$ cat src/rtl/scpad_dram_arbiter_if.sv
// Bundle of backend-facing and DRAM-facing signals around the scratchpad
// DRAM arbiter. The arbiter uses the master view; the surrounding
// backends and DRAM model use the slave view.
interface scpad_dram_arbiter_if #(
  parameter int NUM_BE = 2,
  parameter int ID_W   = 8,
  parameter int ADDR_W = 32,
  parameter int LANES  = 4,
  parameter int LANE_W = 16
);
  localparam int DATA_W = LANES * LANE_W;

  logic [NUM_BE-1:0]        be_req_valid;
  logic [NUM_BE-1:0]        be_req_write;
  logic [NUM_BE*ID_W-1:0]   be_req_id;
  logic [NUM_BE*ADDR_W-1:0] be_req_addr;
  logic [NUM_BE*LANES-1:0]  be_req_mask;
  logic [NUM_BE*DATA_W-1:0] be_req_wdata;
  logic [NUM_BE-1:0]        be_res_stall;
  logic [NUM_BE-1:0]        dram_be_stall;
  logic [NUM_BE-1:0]        dram_be_res_valid;
  logic [NUM_BE*ID_W-1:0]   dram_be_res_id;
  logic [NUM_BE*DATA_W-1:0] dram_be_res_rdata;

  logic                     dram_req_valid;
  logic                     dram_req_ready;
  logic                     dram_req_write;
  logic [ID_W-1:0]          dram_req_id;
  logic [ADDR_W-1:0]        dram_req_addr;
  logic [LANES-1:0]         dram_req_mask;
  logic [DATA_W-1:0]        dram_req_wdata;
  logic                     dram_res_valid;
  logic                     dram_res_ready;
  logic [ID_W-1:0]          dram_res_id;
  logic [DATA_W-1:0]        dram_res_rdata;
  logic                     err_orphan;

  modport master (
    input  be_req_valid, be_req_write, be_req_id, be_req_addr, be_req_mask,
           be_req_wdata, be_res_stall, dram_req_ready, dram_res_valid,
           dram_res_id, dram_res_rdata,
    output dram_be_stall, dram_be_res_valid, dram_be_res_id, dram_be_res_rdata,
           dram_req_valid, dram_req_write, dram_req_id, dram_req_addr,
           dram_req_mask, dram_req_wdata, dram_res_ready, err_orphan
  );

  modport slave (
    output be_req_valid, be_req_write, be_req_id, be_req_addr, be_req_mask,
           be_req_wdata, be_res_stall, dram_req_ready, dram_res_valid,
           dram_res_id, dram_res_rdata,
    input  dram_be_stall, dram_be_res_valid, dram_be_res_id, dram_be_res_rdata,
           dram_req_valid, dram_req_write, dram_req_id, dram_req_addr,
           dram_req_mask, dram_req_wdata, dram_res_ready, err_orphan
  );
endinterface

$ cat src/rtl/scpad_dram_arbiter.sv
// Round-robin arbiter from NUM_BE scratchpad backends onto one DRAM port.
// Requests go through a single output register; read sources are kept in
// an in-order tag FIFO so in-order DRAM responses can be steered back.
module scpad_dram_arbiter #(
  parameter int NUM_BE      = 2,
  parameter int ID_W        = 8,
  parameter int ADDR_W      = 32,
  parameter int LANES       = 4,
  parameter int LANE_W      = 16,
  parameter int OUTSTANDING = 8
) (
  input  logic                 clk_i,
  input  logic                 rst_i,
  scpad_dram_arbiter_if.master bus
);
  localparam int DATA_W = LANES * LANE_W;
  localparam int BE_W   = (NUM_BE > 1) ? $clog2(NUM_BE) : 1;
  localparam int PTR_W  = (OUTSTANDING > 1) ? $clog2(OUTSTANDING) : 1;
  localparam int CNT_W  = $clog2(OUTSTANDING) + 1;

  logic              oreg_valid_q, oreg_valid_d;
  logic              oreg_write_q, oreg_write_d;
  logic [ID_W-1:0]   oreg_id_q, oreg_id_d;
  logic [ADDR_W-1:0] oreg_addr_q, oreg_addr_d;
  logic [LANES-1:0]  oreg_mask_q, oreg_mask_d;
  logic [DATA_W-1:0] oreg_wdata_q, oreg_wdata_d;
  logic [BE_W-1:0]   rr_q, rr_d;

  logic [BE_W-1:0]   tag_mem_q [OUTSTANDING];
  logic [PTR_W-1:0]  wr_ptr_q, wr_ptr_d, rd_ptr_q, rd_ptr_d;
  logic [CNT_W-1:0]  cnt_q, cnt_d;

  logic [NUM_BE-1:0]        res_valid_q, res_valid_d;
  logic [NUM_BE*ID_W-1:0]   res_id_q, res_id_d;
  logic [NUM_BE*DATA_W-1:0] res_rdata_q, res_rdata_d;
  logic                     err_q, err_d;

  logic              free, empty, res_ready, pop, push, full_np;
  logic [BE_W-1:0]   head, grant_idx, scan_idx;
  logic              grant_found, grant_valid;
  logic [NUM_BE-1:0] cand, granted;

  function automatic logic [PTR_W-1:0] ptr_inc(input logic [PTR_W-1:0] p);
    return (p == PTR_W'(OUTSTANDING - 1)) ? '0 : p + 1'b1;
  endfunction

  // A full FIFO that is popping this cycle still has room for a read.
  assign empty     = (cnt_q == '0);
  assign head      = tag_mem_q[rd_ptr_q];
  assign res_ready = empty | ~bus.be_res_stall[head];
  assign pop       = bus.dram_res_valid & res_ready & ~empty;
  assign full_np   = (cnt_q == CNT_W'(OUTSTANDING)) & ~pop;
  assign free      = ~oreg_valid_q | bus.dram_req_ready;
  assign push      = grant_valid & ~bus.be_req_write[grant_idx];

  // Round-robin pick: first eligible backend at or after the pointer.
  always_comb begin
    cand        = bus.be_req_valid & ~(~bus.be_req_write & {NUM_BE{full_np}});
    grant_found = 1'b0;
    grant_idx   = '0;
    scan_idx    = '0;
    for (int k = 0; k < NUM_BE; k++) begin
      scan_idx = BE_W'((int'(rr_q) + k) % NUM_BE);
      if (!grant_found && cand[scan_idx]) begin
        grant_found = 1'b1;
        grant_idx   = scan_idx;
      end
    end
    grant_valid = grant_found & free;
    granted     = '0;
    if (grant_valid) granted[grant_idx] = 1'b1;
  end

  // Output register load/drain, RR pointer and tag FIFO bookkeeping.
  always_comb begin
    oreg_valid_d = oreg_valid_q;
    oreg_write_d = oreg_write_q;
    oreg_id_d    = oreg_id_q;
    oreg_addr_d  = oreg_addr_q;
    oreg_mask_d  = oreg_mask_q;
    oreg_wdata_d = oreg_wdata_q;
    rr_d         = rr_q;
    if (grant_valid) begin
      oreg_valid_d = 1'b1;
      oreg_write_d = bus.be_req_write[grant_idx];
      oreg_id_d    = bus.be_req_id[grant_idx*ID_W +: ID_W];
      oreg_addr_d  = bus.be_req_addr[grant_idx*ADDR_W +: ADDR_W];
      oreg_mask_d  = bus.be_req_mask[grant_idx*LANES +: LANES];
      oreg_wdata_d = bus.be_req_wdata[grant_idx*DATA_W +: DATA_W];
      rr_d         = (grant_idx == BE_W'(NUM_BE - 1)) ? '0 : grant_idx + 1'b1;
    end else if (bus.dram_req_ready) begin
      oreg_valid_d = 1'b0;
    end
    wr_ptr_d = push ? ptr_inc(wr_ptr_q) : wr_ptr_q;
    rd_ptr_d = pop ? ptr_inc(rd_ptr_q) : rd_ptr_q;
    cnt_d    = cnt_q + CNT_W'(push) - CNT_W'(pop);
  end

  // Response steering: one-cycle pulse to the head backend, payload held.
  always_comb begin
    res_valid_d = '0;
    res_id_d    = res_id_q;
    res_rdata_d = res_rdata_q;
    err_d       = err_q | (bus.dram_res_valid & empty);
    if (pop) begin
      res_valid_d[head]                 = 1'b1;
      res_id_d[head*ID_W +: ID_W]       = bus.dram_res_id;
      res_rdata_d[head*DATA_W +: DATA_W] = bus.dram_res_rdata;
    end
  end

  // State registers with synchronous reset.
  always_ff @(posedge clk_i) begin
    if (rst_i) begin
      oreg_valid_q <= 1'b0;
      oreg_write_q <= 1'b0;
      oreg_id_q    <= '0;
      oreg_addr_q  <= '0;
      oreg_mask_q  <= '0;
      oreg_wdata_q <= '0;
      rr_q         <= '0;
      wr_ptr_q     <= '0;
      rd_ptr_q     <= '0;
      cnt_q        <= '0;
      res_valid_q  <= '0;
      res_id_q     <= '0;
      res_rdata_q  <= '0;
      err_q        <= 1'b0;
    end else begin
      oreg_valid_q <= oreg_valid_d;
      oreg_write_q <= oreg_write_d;
      oreg_id_q    <= oreg_id_d;
      oreg_addr_q  <= oreg_addr_d;
      oreg_mask_q  <= oreg_mask_d;
      oreg_wdata_q <= oreg_wdata_d;
      rr_q         <= rr_d;
      wr_ptr_q     <= wr_ptr_d;
      rd_ptr_q     <= rd_ptr_d;
      cnt_q        <= cnt_d;
      res_valid_q  <= res_valid_d;
      res_id_q     <= res_id_d;
      res_rdata_q  <= res_rdata_d;
      err_q        <= err_d;
    end
  end

  // Tag storage; only the pointers need reset.
  always_ff @(posedge clk_i) begin
    if (push) tag_mem_q[wr_ptr_q] <= grant_idx;
  end

  assign bus.dram_be_stall     = rst_i ? '0 : (bus.be_req_valid & ~granted);
  assign bus.dram_req_valid    = oreg_valid_q;
  assign bus.dram_req_write    = oreg_write_q;
  assign bus.dram_req_id       = oreg_id_q;
  assign bus.dram_req_addr     = oreg_addr_q;
  assign bus.dram_req_mask     = oreg_mask_q;
  assign bus.dram_req_wdata    = oreg_wdata_q;
  assign bus.dram_res_ready    = res_ready;
  assign bus.dram_be_res_valid = res_valid_q;
  assign bus.dram_be_res_id    = res_id_q;
  assign bus.dram_be_res_rdata = res_rdata_q;
  assign bus.err_orphan        = err_q;
endmodule

$ cat src/flat_wrapper.sv
// flat-port wrapper written by rule: the top's interface ports become plain ports
module scpad_dram_arbiter_flat 
#(
  parameter int NUM_BE      = 2,
  parameter int ID_W        = 8,
  parameter int ADDR_W      = 32,
  parameter int LANES       = 4,
  parameter int LANE_W      = 16,
  parameter int OUTSTANDING = 8
)
  (clk_i, rst_i, bus_be_req_valid, bus_be_req_write, bus_be_req_id, bus_be_req_addr, bus_be_req_mask, bus_be_req_wdata, bus_be_res_stall, bus_dram_req_ready, bus_dram_res_valid, bus_dram_res_id, bus_dram_res_rdata, bus_dram_be_stall, bus_dram_be_res_valid, bus_dram_be_res_id, bus_dram_be_res_rdata, bus_dram_req_valid, bus_dram_req_write, bus_dram_req_id, bus_dram_req_addr, bus_dram_req_mask, bus_dram_req_wdata, bus_dram_res_ready, bus_err_orphan);
  scpad_dram_arbiter_if #(.NUM_BE(NUM_BE), .ID_W(ID_W), .ADDR_W(ADDR_W), .LANES(LANES), .LANE_W(LANE_W)) bus_i ();
  input  logic clk_i;
  input  logic rst_i;
  input wire logic [$bits(bus_i.be_req_valid)-1:0] bus_be_req_valid;
  input wire logic [$bits(bus_i.be_req_write)-1:0] bus_be_req_write;
  input wire logic [$bits(bus_i.be_req_id)-1:0] bus_be_req_id;
  input wire logic [$bits(bus_i.be_req_addr)-1:0] bus_be_req_addr;
  input wire logic [$bits(bus_i.be_req_mask)-1:0] bus_be_req_mask;
  input wire logic [$bits(bus_i.be_req_wdata)-1:0] bus_be_req_wdata;
  input wire logic [$bits(bus_i.be_res_stall)-1:0] bus_be_res_stall;
  input wire logic [$bits(bus_i.dram_req_ready)-1:0] bus_dram_req_ready;
  input wire logic [$bits(bus_i.dram_res_valid)-1:0] bus_dram_res_valid;
  input wire logic [$bits(bus_i.dram_res_id)-1:0] bus_dram_res_id;
  input wire logic [$bits(bus_i.dram_res_rdata)-1:0] bus_dram_res_rdata;
  output wire logic [$bits(bus_i.dram_be_stall)-1:0] bus_dram_be_stall;
  output wire logic [$bits(bus_i.dram_be_res_valid)-1:0] bus_dram_be_res_valid;
  output wire logic [$bits(bus_i.dram_be_res_id)-1:0] bus_dram_be_res_id;
  output wire logic [$bits(bus_i.dram_be_res_rdata)-1:0] bus_dram_be_res_rdata;
  output wire logic [$bits(bus_i.dram_req_valid)-1:0] bus_dram_req_valid;
  output wire logic [$bits(bus_i.dram_req_write)-1:0] bus_dram_req_write;
  output wire logic [$bits(bus_i.dram_req_id)-1:0] bus_dram_req_id;
  output wire logic [$bits(bus_i.dram_req_addr)-1:0] bus_dram_req_addr;
  output wire logic [$bits(bus_i.dram_req_mask)-1:0] bus_dram_req_mask;
  output wire logic [$bits(bus_i.dram_req_wdata)-1:0] bus_dram_req_wdata;
  output wire logic [$bits(bus_i.dram_res_ready)-1:0] bus_dram_res_ready;
  output wire logic [$bits(bus_i.err_orphan)-1:0] bus_err_orphan;
  assign bus_i.be_req_valid = bus_be_req_valid;
  assign bus_i.be_req_write = bus_be_req_write;
  assign bus_i.be_req_id = bus_be_req_id;
  assign bus_i.be_req_addr = bus_be_req_addr;
  assign bus_i.be_req_mask = bus_be_req_mask;
  assign bus_i.be_req_wdata = bus_be_req_wdata;
  assign bus_i.be_res_stall = bus_be_res_stall;
  assign bus_i.dram_req_ready = bus_dram_req_ready;
  assign bus_i.dram_res_valid = bus_dram_res_valid;
  assign bus_i.dram_res_id = bus_dram_res_id;
  assign bus_i.dram_res_rdata = bus_dram_res_rdata;
  assign bus_dram_be_stall = bus_i.dram_be_stall;
  assign bus_dram_be_res_valid = bus_i.dram_be_res_valid;
  assign bus_dram_be_res_id = bus_i.dram_be_res_id;
  assign bus_dram_be_res_rdata = bus_i.dram_be_res_rdata;
  assign bus_dram_req_valid = bus_i.dram_req_valid;
  assign bus_dram_req_write = bus_i.dram_req_write;
  assign bus_dram_req_id = bus_i.dram_req_id;
  assign bus_dram_req_addr = bus_i.dram_req_addr;
  assign bus_dram_req_mask = bus_i.dram_req_mask;
  assign bus_dram_req_wdata = bus_i.dram_req_wdata;
  assign bus_dram_res_ready = bus_i.dram_res_ready;
  assign bus_err_orphan = bus_i.err_orphan;
  scpad_dram_arbiter #(.NUM_BE(NUM_BE), .ID_W(ID_W), .ADDR_W(ADDR_W), .LANES(LANES), .LANE_W(LANE_W), .OUTSTANDING(OUTSTANDING)) u_core (.clk_i(clk_i), .rst_i(rst_i), .bus(bus_i));
endmodule
$ cat config.mk
export PLATFORM = ihp-sg13g2
export DESIGN_NAME = scpad_dram_arbiter_flat
export DESIGN_NICKNAME = d
export VERILOG_FILES = /design/src/rtl/scpad_dram_arbiter_if.sv /design/src/rtl/scpad_dram_arbiter.sv /design/src/flat_wrapper.sv
export SDC_FILE = /design/constraint.sdc
export NUM_CORES = 1
export LEC_CHECK = 0
export BUFFER_PORTS_ARGS = -buffer_cell sg13g2_buf_4
export CORE_MARGIN = 30
export CORE_UTILIZATION = 45
export DETAILED_ROUTE_END_ITERATION = 7
export GPL_ROUTABILITY_DRIVEN = 1
export PLACE_DENSITY = 0.75
export SETUP_SLACK_MARGIN = 0.02
export SKIP_CTS_REPAIR_TIMING = 1
export SLEW_MARGIN = 0
export SYNTH_ARGS = -nofsm -noshare
export SYNTH_HDL_FRONTEND = slang
export SYNTH_SLANG_ARGS = --single-unit
export TNS_END_PERCENT = 1
$ cat constraint.sdc
create_clock -name clk_i -period 2.56 [get_ports clk_i]
set_input_delay 0.512 -clock clk_i [delete_from_list [all_inputs] [get_ports clk_i]]
set_output_delay 0.512 -clock clk_i [all_outputs]
set_load 0.02 [all_outputs]
* Word level (Yosys, flattened, before mapping)
Memories as Yosys holds them, arrays and structs flattened. A register that Yosys moved wholly into a read port is not among the register bits.
Cells that the tools add are included.
** Word-level totals
- Register bits :: 268
- Bits in writable memories :: 8
- Input bits :: 298
- Logic and storage cells :: 96
- Memories :: 1
** Memories
- u_core.tag_mem_q :: depth 8, bits a word 1, rd ports 1, clocked after memory_dff 1, wr ports 1, line scpad_dram_arbiter.sv:29 : logic [BE_W-1:0] tag_mem_q [OUTSTANDING];
** Cells by class
- Add/sub/neg operators :: 8
- Order comparisons :: 6
- Equal/unequal tests :: 3
- Shifts and indexed selects :: 8
- Mux-type cells :: 29
- Bitwise operators :: 20
- Reduce and logical (&&, ||, !) cells :: 7
** Operators with widths (count)
- $bwmux W128 :: 1
- $shift A64 B34 Y128 const A :: 1
- $shiftx A128 B8 Y64 :: 1
- $shiftx A64 B34 Y128 :: 1
- $shiftx A64 B7 Y32 :: 1
- $neg A4 Y34 :: 1
- $neg A7 Y34 :: 1
- $shift A8 B34 Y16 const A :: 1
- $shiftx A8 B34 Y16 :: 1
- $mux W1 :: 19
- $bwmux W16 :: 1
- $shiftx A16 B5 Y8 :: 1
- $mux W3 :: 4
- $lt A1 B2 Y1 const B :: 4
- $shiftx A8 B4 Y4 :: 1
- $add A3 B1 Y3 const B :: 2
- $and A1 B1 Y1 :: 6
- $and A2 B2 Y2 :: 3
- $eq A3 B3 Y1 const B :: 2
- $not A2 Y2 :: 3
- $not A1 Y1 :: 5
- $add A4 B1 Y4 :: 1
- $eq A4 B4 Y1 const B :: 1
- $logic_not A4 Y1 :: 1
- other kinds (10) :: 18

* Longest topological paths before layout
Gate-level depths: netlist (run 1).
- Depth in word-level cells :: 25
- Gate-level depth with buffers :: 12

* Worst setup path before layout (run 1)
OpenSTA, ideal clock, no wires.
- Path kind :: register to output
- Start :: register (tool-made name)
- End :: output port bus_dram_be_stall[0]
- Arrival time :: 1.629 ns
- Required time :: 2.048 ns
- Path slack :: 0.419 ns
- Stages on the path, launching flop included :: 13
- Cells stage by stage :: dfrbpq_1 mux4_1 mux2_2 buf_8 mux2_2 buf_8 or2_2 a21oi_2 buf_8 buf_8 buf_4 nand2b_1 and3_1
** RTL lines
- to (decl) :: line flat_wrapper.sv:26 : output wire logic [$bits(bus_i.dram_be_stall)-1:0] bus_dram_be_stall;

==> metrics.md, run 1 <==
| Metric | Value |
|---|---|
| Status | `complete, no violations` |
| Peak VDD IR | `slightly above 9 mV` |
| Synthesis warning total | `1` |
| Post-route ant nets | `0` |
| CP Cell Sequence | `mux4_1 -> mux2_2 -> mux2_2 -> or2_2 -> a21oi_2 -> nand2b_1 -> and3_1 -> buf_4` |
| Flop2flop setup slack | `0.36 ns` |
| Effective utilization at floorplan | `45.77%` |
| Clock Tree Root | `buf_8` |
| Fillers | `2,513` |
| Max stage delay on crit path | `0.24 ns` |
| Largest cells by area after synthesis | `dfrbpq_1 (56%), a21oi_1 (9.4%), nand2_1 (8.7%)` |
| Slowest CP cell | `mux4_1` |
| Drt total wl | `roughly 74,000 um` |
| CP delay by family, top | `multiplexers` |
| Vias per cell | `just over 5` |
| Crit end category | `primary output` |
| Critical path depth | `8` |
| Pins over their fanout limit | `0` |
| Register area | `13,670 um2` |
| Area Overhead vs Synth | `48.98%` |
| Reg clk slew, reported paths | `0.03 ns` |
| Synth area leader | `dfrbpq_1` |
| Number of diodes | `0` |
| Final setup margin | `0.1702 ns` |
| Layout Skew | `0.01373 ns` |
| Tmin final | `2.390 ns` |
| Max-cap viol count | `0` |
| Die height | `a little under 300 um` |
| Tap cells | `0` |
| Core Box Area | `between 50,000 and 60,000 um2` |
| Yosys top cell area share | `55.52%` |
| Static Leak | `1.376 uW` |
| DP Area | `around 35,000 um2` |
| # DRC | `0` |
| CP max FO | `7` |
| Vias in the first global route | `13,350` |
| Final instance area | `~37,000 um2` |
| HP Class | `register to register` |
| #FFs+latches synth | `279` |
| Routed vias | `12,350` |
| Most common cell on crit path | `mux2_2` |
| IO Count | `558` |
| Fraction of layout cells with a size suffix above 1 | `26.26%` |
| First-pass GRT wire length | `103,600 um` |
| Worst-Margin Slew | `0.4383 ns` |
| Place WS | `0.3061 ns` |
| Die width | `293.9 um` |
| PD cells | `320.8 nW/um2` |
| Worst Path Required | `2.05 ns` |
| Post-Synthesis Cells | `1,470` |
| Largest net degree at the start of global routing | `9` |
| Cell Area, Synth | `24,620 um2` |
| RSZ-0062 raised after global routing | `no` |
| Rows | `around 60` |
| Count of pins over their slew limit | `0` |
| Setup TNS | `0 ns` |
| Clk sink count | `279` |
| Tcrit/Tclk final | `93.35%` |
| Most frequent cells after synthesis | `nand2_1 (296), dfrbpq_1 (279), a21oi_1 (256)` |
| Crit start category | `register` |
| TritonCTS Buffers | `44` |
| F_max | `0.4184 GHz` |
| TritonRoute pass-1 iters | `5` |
| Most frequently used flop master after synthesis | `dfrbpq_1` |
| Most common cell in the netlist | `nand2_1` |
| I/O Buffers | `between 500 and 600` |
| Hold path cells | `2` |
| Rel. slew slack | `between 80% and 90%` |
| CP Data Arrival Time | `1.88 ns` |
| Detailed-route wire length per cell | `about 31 um` |
| Synthesized area per cell | `16.75 um2` |
| Dpl hpwl | `63,590 um` |
| Gr usage total | `10.82%` |
| Initial antenna violation count | `0` |
| Crit Path Category | `register to primary output` |
| Layout Nets | `2,689` |
| R2R depth | `10` |
| Final Hold Vio Count | `0` |
| Distinct cells, synth | `34` |
| Multi-input gate area | `8562 um2` |
| Global route overflow | `0` |
| Worst skew pair latency | `0.31 ns` |
| H-tree depth | `3` |
| Die ar. | `between 80,000 and 90,000 um2` |
| Crit path buf inv count | `1` |
| Clock Path Buffers | `3` |
| Initial DRC Count | `505` |
| # setup viols final | `0` |
| CTS tree | `done` |
| Final GP Congestion | `~0.66` |
| Seq/Total Area, Yosys | `roughly 56%` |
-- cell usage in the layout, fill, tap and decap left out, types with 2 or more instances in the layout --
| master | instances |
|---|---|
| nor2_1 | 17 |
| nor3_1 | 3 |
| buf_2 | 7 |
| mux2_2 | 5 |
| xnor2_1 | 3 |
| o21ai_1 | 114 |
| a21o_1 | 3 |
| xor2_1 | 2 |
| and3_1 | 2 |
| buf_8 | 10 |
| a21oi_2 | 3 |
| mux4_1 | 2 |
| nand3b_1 | 4 |
| nor2b_1 | 5 |
| tiehi | 279 |
| inv_1 | 222 |
| or3_1 | 2 |
| mux2_1 | 118 |
| a21oi_1 | 256 |
| and2_1 | 5 |
| buf_4 | 559 |
| nand3_1 | 9 |
| buf_1 | 136 |
| nand2b_1 | 6 |
| dfrbpq_1 | 279 |
| nand2_1 | 295 |
| buf_16 | 40 |
-- state kept, by name, indices dropped and copies added, names as in the netlist, 4 cells and up, named ones only --
signal and cells:
u_core.bus.dram_req_mask 4, u_core.bus.dram_req_addr 32, u_core.bus.dram_be_res_id 16, u_core.bus.dram_req_id 8
u_core.cnt_q 4, u_core.tag_mem_q 8, u_core.bus.dram_be_res_rdata 128, u_core.bus.dram_req_wdata 64
-- routing by layer --
metal / vias up / track usage (%) / wire (um)
Metal1: 6506 / - / -
Metal2: 5675 / 22.56 / 33480
Metal3: 167 / 20.61 / 39270
Metal4: 2 / 0.1786 / 1041
Metal5: - / 0 / 2
-- worst paths after layout --
check                                           start                          end
worst min-delay path            u_core.bus.err_orphan        u_core.bus.err_orphan
worst max register to register               register  u_core.bus.dram_req_addr[3]
worst min register to register  u_core.bus.err_orphan        u_core.bus.err_orphan
worst max-delay path                         register         bus_dram_be_stall[0]
-- cells by family after synthesis --
logic type,synth area share (%)
compound gates,14.07
simple gates,10.99
buf+inv,9.691
flops,55.52
mux,9.411
xor+xnor,0.2948
other cells,0.02948
-- per-stage QoR --
stage	cells	util, %	hold slack (ns)	power (uW)
detailed placement	2345	64.40	0.2913	7982
global placement	2345	64.40	0.2862	7947
CTS	2395	68.18	0.2987	11790
global route	2395	68.19	0.3058	12080
finish	2395	68.19	0.2957	11760
floorplan	1748	-	0.2797	7202
-- worst register-to-register path, stage by stage (launching register included) --
cell and delay (ns):
dfrbpq_1 0.22, mux4_1 0.24, mux2_2 0.19, mux2_2 0.21
or2_2 0.16, a21oi_2 0.20, buf_8 0.16, buf_1 0.17
buf_1 0.24, mux2_1 0.22, a21oi_1 0.08
-- area by class of cell --
class	count	area share (%)
flip-flops and latches	279	37.26
repair buffers	703	25.05
multi-input cells	863	23.34
clock buffers	49	5.526
tie cells	279	5.521
inverters	221	3.280
clock inverters	1	0.01484
-- power by group --
| group | internal (uW) | total, uW | switching [uW] |
|---|---|---|---|
| logic | 758 | 1540 | 785 |
| registers | 6280 | 6400 | 123 |
| clock network | 2520 | 3820 | 1300 |
| total | 9560 | 11800 | 2200 |
(Power assumes the default switching activity.)
==> run 2: changes to the inputs <==
--- a/config.mk
+++ b/config.mk
@@ -6,11 +6,13 @@
 export NUM_CORES = 1
 export LEC_CHECK = 0
 export BUFFER_PORTS_ARGS = -buffer_cell sg13g2_buf_4
+export CELL_PAD_IN_SITES_DETAIL_PLACEMENT = 2
+export CELL_PAD_IN_SITES_GLOBAL_PLACEMENT = 2
 export CORE_MARGIN = 30
-export CORE_UTILIZATION = 45
+export CORE_UTILIZATION = 32
 export DETAILED_ROUTE_END_ITERATION = 7
 export GPL_ROUTABILITY_DRIVEN = 1
-export PLACE_DENSITY = 0.75
+export PLACE_DENSITY = 0.84
 export SETUP_SLACK_MARGIN = 0.02
 export SKIP_CTS_REPAIR_TIMING = 1
 export SLEW_MARGIN = 0
==> metrics.md, run 2 (synthesized netlist as in run 1, its figures left out) <==
| Metric | Value |
|---|---|
| Final instance area | `36,910 um2 (+0.64%)` |
| Worst skew pair latency | `0.33 ns (+0.02 ns)` |
| DR WL Metal4 | `698 um (-33%)` |
| WL Metal2 | `42,460 um (+27%)` |
| First-pass GRT wire length | `121,900 um (+18%)` |
| Effective utilization at floorplan | `32.21% (-14 points)` |
| Largest register FFs | `128 (unchanged)` |
| Commonest non-fill, non-tap cell in the layout | `buf_4` |
| Most common cell on crit path | `mux2_2` |
| Reg clk slew, reported paths | `0.03 ns (about the same)` |
| TritonRoute pass-1 iters | `4 (-1)` |
| Tmin final | `2.441 ns (+0.05110 ns)` |
| Final GP Congestion | `0.6402 (-2.8%)` |
| HP Class | `register to register` |
| CTS tree | `done` |
| Fillers | `4,898 (+95%)` |
| CP max FO | `7 (unchanged)` |
| Initial antenna violation count | `0 (unchanged)` |
| Die width | `337.4 um (+15%)` |
| Slowest CP cell | `mux4_1` |
| Final Hold Vio Count | `0 (unchanged)` |
| Area Overhead vs Synth | `49.94%` |
| R2R depth | `13 (+3)` |
| Crit start category | `register` |
| Crit Path Category | `register to primary output` |
| Hold Path End | `u_core.bus.dram_be_res_rdata[46]` |
| Hold path cells | `2 (unchanged)` |
| Pins over their fanout limit | `0 (unchanged)` |
| Clock Tree Root | `buf_8` |
| Drt total wl | `87,130 um (+18%)` |
| Commonest non-fill, non-tap cells in the layout | `buf_4 (560), nand2_1 (295), tiehi (279), dfrbpq_1 (278), a21oi_1 (256)` |
| Min-delay src | `u_core.bus.dram_be_res_rdata[46]` |
| Largest net degree at the start of global routing | `9 (unchanged)` |
| Detailed-route wire length per cell | `36.00 um (+17%)` |
| H-tree depth | `3 (unchanged)` |
| Max stage delay on crit path | `0.23 ns (about the same)` |
| Core Box Area | `76,420 um2 (+42%)` |
| Routed vias | `12,410 (+0.47%)` |
| Layout Skew | `0.01015 ns (-0.003586 ns)` |
| I/O Buffers | `557 (unchanged)` |
| Number of diodes | `0 (unchanged)` |
| # DRC | `0 (unchanged)` |
| Tcrit/Tclk final | `95.35% (+2.0 points)` |
| WL Metal3 | `43,970 um (+12%)` |
| Global route overflow | `0 (unchanged)` |
| Clk sink count | `279 (unchanged)` |
| Initial DRC Count | `423 (-16%)` |
| Die ar. | `113,800 um2 (+32%)` |
| IO Count | `558 (unchanged)` |
| F_max | `0.4097 GHz (-2.1%)` |
| Worst Path Required | `2.05 ns (about the same)` |
| Power after layout | `11,930 uW (+1.4%)` |
| Tap cells | `0 (unchanged)` |
| Worst reg2reg endpoint | `u_core.bus.dram_req_wdata[63]` |
| Rel. slew slack | `83.76% (+1.2 points)` |
| Crit end category | `primary output` |
| Layout Nets | `2,714 (+0.93%)` |
| Clock Path Buffers | `3 (unchanged)` |
| Post-route ant nets | `0 (unchanged)` |
| Vias in the first global route | `14,240 (+6.7%)` |
| CP Data Arrival Time | `1.93 ns (+0.05 ns)` |
| Vias per cell | `5.127 (-0.57%)` |
| Gr usage total | `9.776% (-1.0 points)` |
| # setup viols final | `0 (unchanged)` |
| DP Area | `34,760 um2 (+0.34%)` |
| TritonCTS Buffers | `44 (unchanged)` |
| PD cells | `323.1 nW/um2 (+0.72%)` |
| Worst-Margin Slew | `0.4071 ns (-0.03116 ns)` |
| Dpl hpwl | `74,390 um (+17%)` |
| Status | `complete, no violations` |
| Peak VDD IR | `10.02 mV (+8.9%)` |
| Rows | `73 (+20%)` |
| Count of pins over their slew limit | `0 (unchanged)` |
| Die height | `337.4 um (+15%)` |
| Flop2flop setup slack | `0.16 ns (-0.20 ns)` |
| CP Cell Sequence | `mux4_1 -> mux2_2 -> mux2_2 -> o21ai_1 -> nand2_2 -> buf_8 -> a21oi_2 -> and2_1 -> buf_4` |
| Hold WS | `0.2982 ns (+0.002503 ns)` |
| Fraction of layout cells with a size suffix above 1 | `26.45% (+0.18 points)` |
| Static Leak | `2.688 uW (+95%)` |
| Max-cap viol count | `0 (unchanged)` |
| Setup TNS | `0 ns (unchanged)` |
-- run 2: cell types whose count changed in the layout (fill, tap and decap cells not counted), sizes merged --
cell  delta
buf     +25
-- run 2: critical path: cells and delay by family, from the launching register on --
kind,cells,cell delay (ns)
multiplexers,3,0.59
AND/OR/NAND/NOR,2,0.26
buffers and inverters,2,0.23
AO/OA/AOI/OAI,2,0.31
flip-flops,1,0.21
-- run 2: worst max path at each step --
stage / startpoint / cells past startpoint / slack [ns] / end
finish: register / 9 / 0.12 / bus_dram_be_stall[1]
global route: register / 9 / -0.05 / bus_dram_be_stall[1]
CTS: register / 9 / -0.03 / bus_dram_be_stall[1]
detailed placement: register / 11 / 0.18 / u_core.bus.dram_req_wdata[55]
global placement: register / 12 / 0.38 / u_core.bus.dram_req_wdata[63]
floorplan: register / 12 / 0.42 / bus_dram_be_stall[0]
-- run 2: layout make-up --
class	count	area, um2	area share (%)
Clock buffer	49	2027	5.490
Clock inverter	1	5.443	0.01475
Inverter	221	1203	3.259
Multi-Input combinational cell	863	8562	23.19
Sequential cell	279	13670	37.03
Tie cell	279	2025	5.485
Timing Repair Buffer	728	9422	25.52
-- run 2: power by group --
part | internal (uW) | total (uW) | switching [uW]
combinational | 777 | 1630 | 850
clock | 2520 | 3900 | 1380
sequential | 6280 | 6400 | 119
total | 9580 | 11900 | 2350
-- run 2: layer usage --
layer   up-vias  global-route usage, %  part of all wire [%]
Metal5        -                      0                     0
Metal2     5772                  21.73                    49
Metal4        0                 0.1156                  0.80
Metal3       76                  17.60                    50
Metal1     6560                      -                     -
-- run 2: stage by stage --
step                      utilization (%)  setup slack, ns  instances
after floorplan                         -           0.4192       1748
after global placement              45.47           0.3805       2354
after detailed placement            45.48           0.1766       2355
after CTS                           48.14         -0.03006       2405
after global routing                48.30         -0.05384       2420
final                               48.30           0.1191       2420
==> run 3: changes to the inputs <==
--- a/config.mk
+++ b/config.mk
@@ -10,12 +10,13 @@
 export CELL_PAD_IN_SITES_GLOBAL_PLACEMENT = 2
 export CORE_MARGIN = 30
 export CORE_UTILIZATION = 32
+export CTS_BUF_LIST = sg13g2_buf_4 sg13g2_buf_8
+export CTS_CLUSTER_SIZE = 7
 export DETAILED_ROUTE_END_ITERATION = 7
 export GPL_ROUTABILITY_DRIVEN = 1
 export PLACE_DENSITY = 0.84
 export SETUP_SLACK_MARGIN = 0.02
 export SKIP_CTS_REPAIR_TIMING = 1
-export SLEW_MARGIN = 0
 export SYNTH_ARGS = -nofsm -noshare
 export SYNTH_HDL_FRONTEND = slang
 export SYNTH_SLANG_ARGS = --single-unit
==> metrics.md, run 3 (synthesized netlist as in run 1, its figures left out) <==
| Metric | Value |
|---|---|
| Status | `complete, no violations` |
| Worst Path Required | `2.05 ns (about the same)` |
| Largest net degree at the start of global routing | `9 (unchanged)` |
| I/O Buffers | `557 (unchanged)` |
| Final GP Congestion | `0.6402 (unchanged)` |
| Place WS | `0.1766 ns (unchanged)` |
| Rel. slew slack | `83.50% (-0.26 points)` |
| WL Metal2 | `41,770 um (-1.6%)` |
| IO Count | `558 (unchanged)` |
| Number of diodes | `0 (unchanged)` |
| Commonest non-fill, non-tap cells in the layout | `buf_4 (561), nand2_1 (295), tiehi (279), dfrbpq_1 (278), a21oi_1 (256)` |
| Max-cap viol count | `0 (unchanged)` |
| Gr usage total | `9.721% (-0.055 points)` |
| Area Overhead vs Synth | `46.30%` |
| Largest register FFs | `128 (unchanged)` |
| Pins over their fanout limit | `0 (unchanged)` |
| Initial antenna violation count | `0 (unchanged)` |
| Initial DRC Count | `425 (+0.47%)` |
| Final setup margin | `0.1309 ns (+0.01175 ns)` |
| Clock Power Share | `24.5% (-8.2 points)` |
| Power after layout | `10,600 uW (-11%)` |
| Clock Tree Root | `buf_8` |
| Die ar. | `113,800 um2 (unchanged)` |
| Count of pins over their slew limit | `0 (unchanged)` |
| Clock Path Buffers | `3 (unchanged)` |
| Tcrit/Tclk final | `94.89% (-0.46 points)` |
| Die height | `337.4 um (unchanged)` |
| Crit Path Category | `register to primary output` |
| Layout Skew | `0.01450 ns (+0.004353 ns)` |
| H-tree depth | `3 (unchanged)` |
| Worst-Margin Slew | `0.4136 ns (+0.006524 ns)` |
| WL Metal3 | `43,970 um (about the same)` |
| Routed vias | `12,350 (-0.51%)` |
| Multi-input gate area | `8562 um2 (unchanged)` |
| Cell Count, Final, Fillers Out | `2,418 (-0.083%)` |
| # DRC | `0 (unchanged)` |
| Drt total wl | `86,540 um (-0.68%)` |
| Commonest non-fill, non-tap cell in the layout | `buf_4` |
| Vias in the first global route | `14,170 (-0.46%)` |
| Vias per cell | `5.105 (-0.43%)` |
| Post-route ant nets | `0 (unchanged)` |
| Number of instances in the placed design | `2,355 (unchanged)` |
| Effective utilization at floorplan | `32.21% (unchanged)` |
| Worst skew pair latency | `0.31 ns (-0.02 ns)` |
| PD cells | `294.4 nW/um2 (-8.9%)` |
| Combinational share of power | `15.3% (+1.7 points)` |
| Tap cells | `0 (unchanged)` |
| Tmin final | `2.429 ns (-0.01175 ns)` |
| Fillers | `4,985 (+1.8%)` |
| Switching power | `2142 uW (-8.7%)` |
| Reg clk slew, reported paths | `0.03 ns (about the same)` |
| Hold path cells | `2 (unchanged)` |
| CP Data Arrival Time | `1.92 ns (about the same)` |
| Register area | `13,670 um2 (unchanged)` |
| Global route overflow | `0 (unchanged)` |
| Fraction of layout cells with a size suffix above 1 | `26.47% (about the same)` |
| TritonRoute pass-1 iters | `4 (unchanged)` |
| Crit end category | `primary output` |
| R2R depth | `13 (unchanged)` |
| Crit start category | `register` |
| TritonCTS Buffers | `49 (+11%)` |
| DR WL Metal4 | `805 um (+15%)` |
| Peak VDD IR | `12.72 mV (+27%)` |
| Final Hold Vio Count | `0 (unchanged)` |
| Sw frac | `20.21% (+0.53 points)` |
| F_max | `0.4117 GHz (+0.48%)` |
| Detailed-route wire length per cell | `35.79 um (-0.59%)` |
| CP max FO | `7 (unchanged)` |
| # setup viols final | `0 (unchanged)` |
| First-pass GRT wire length | `121,300 um (-0.46%)` |
| Dpl hpwl | `74,390 um (unchanged)` |
| Clk sink count | `279 (unchanged)` |
| Layout Nets | `2,717 (+0.11%)` |
| Final Util | `47.13% (-1.2 points)` |
| Rows | `73 (unchanged)` |
| Core Box Area | `76,420 um2 (unchanged)` |
| Sequential Power Share | `60.3% (+6.6 points)` |
| Die width | `337.4 um (unchanged)` |
| CTS tree | `done` |
| HP Class | `register to register` |
| Pint | `8458 uW (-12%)` |
| Static Leak | `2.709 uW (+0.79%)` |
run 3: changes by cell type in the layout (fill, tap and decap cells not counted), sizes merged:
cell | before | now
buf | 777 | 775
run 3: path summary, 6_finish.rpt:
| kind | slack, ns | endpoint | from |
|---|---|---|---|
| max | 0.13 | bus_dram_be_stall[1] | register |
| min | 0.30 | u_core.bus.dram_be_res_rdata[46] | u_core.bus.dram_be_res_rdata[46] |
| max reg2reg | 0.25 | u_core.bus.dram_req_wdata[55] | register |
| min reg2reg | 0.30 | u_core.bus.dram_be_res_rdata[46] | u_core.bus.dram_be_res_rdata[46] |
run 3: metal layers:
layer,up-vias,part of all wire (%),GRT usage (%)
Metal5,-,0,0
Metal3,87,51,17.58
Metal2,5693,48,21.63
Metal1,6565,-,-
Metal4,0,0.93,0
run 3: layout make-up:
type | instances | area share [%]
Tie cell | 279 | 5.622
Inverter | 221 | 3.340
Clock inverter | 1 | 0.01511
Multi-Input combinational cell | 863 | 23.77
Timing Repair Buffer | 726 | 26.09
Clock buffer | 49 | 3.209
Sequential cell | 279 | 37.95
run 3: stage by stage:
stage | cell area [um2] | hold WS (ns) | TNS [ns]
6_report | 36020 | 0.2987 | 0
5_1_grt | 36020 | 0.3121 | -0.02220
4_1_cts | 35920 | 0.3025 | -0.02126
3_5_place_dp | 34760 | 0.2935 | 0
3_3_place_gp | 34750 | 0.2855 | 0
2_1_floorplan | 26640 | 0.2797 | 0
run 3: critical path, cell delays in order (launching register included):
cell,delay [ns]
dfrbpq_2,0.21
mux4_1,0.23
mux2_2,0.16
mux2_2,0.21
o21ai_1,0.23
nand2_2,0.13
buf_4,0.13
a21oi_2,0.08
and2_1,0.11
buf_4,0.12
run 3: power groups by stage:
stage	clock (uW)	sequential (uW)	combinational, uW
after floorplan	0	6550	651
after global placement	0	6430	1550
after global routing	2810	6410	1750
after CTS	2640	6390	1610
final	2590	6390	1620
after detailed placement	0	6450	1600
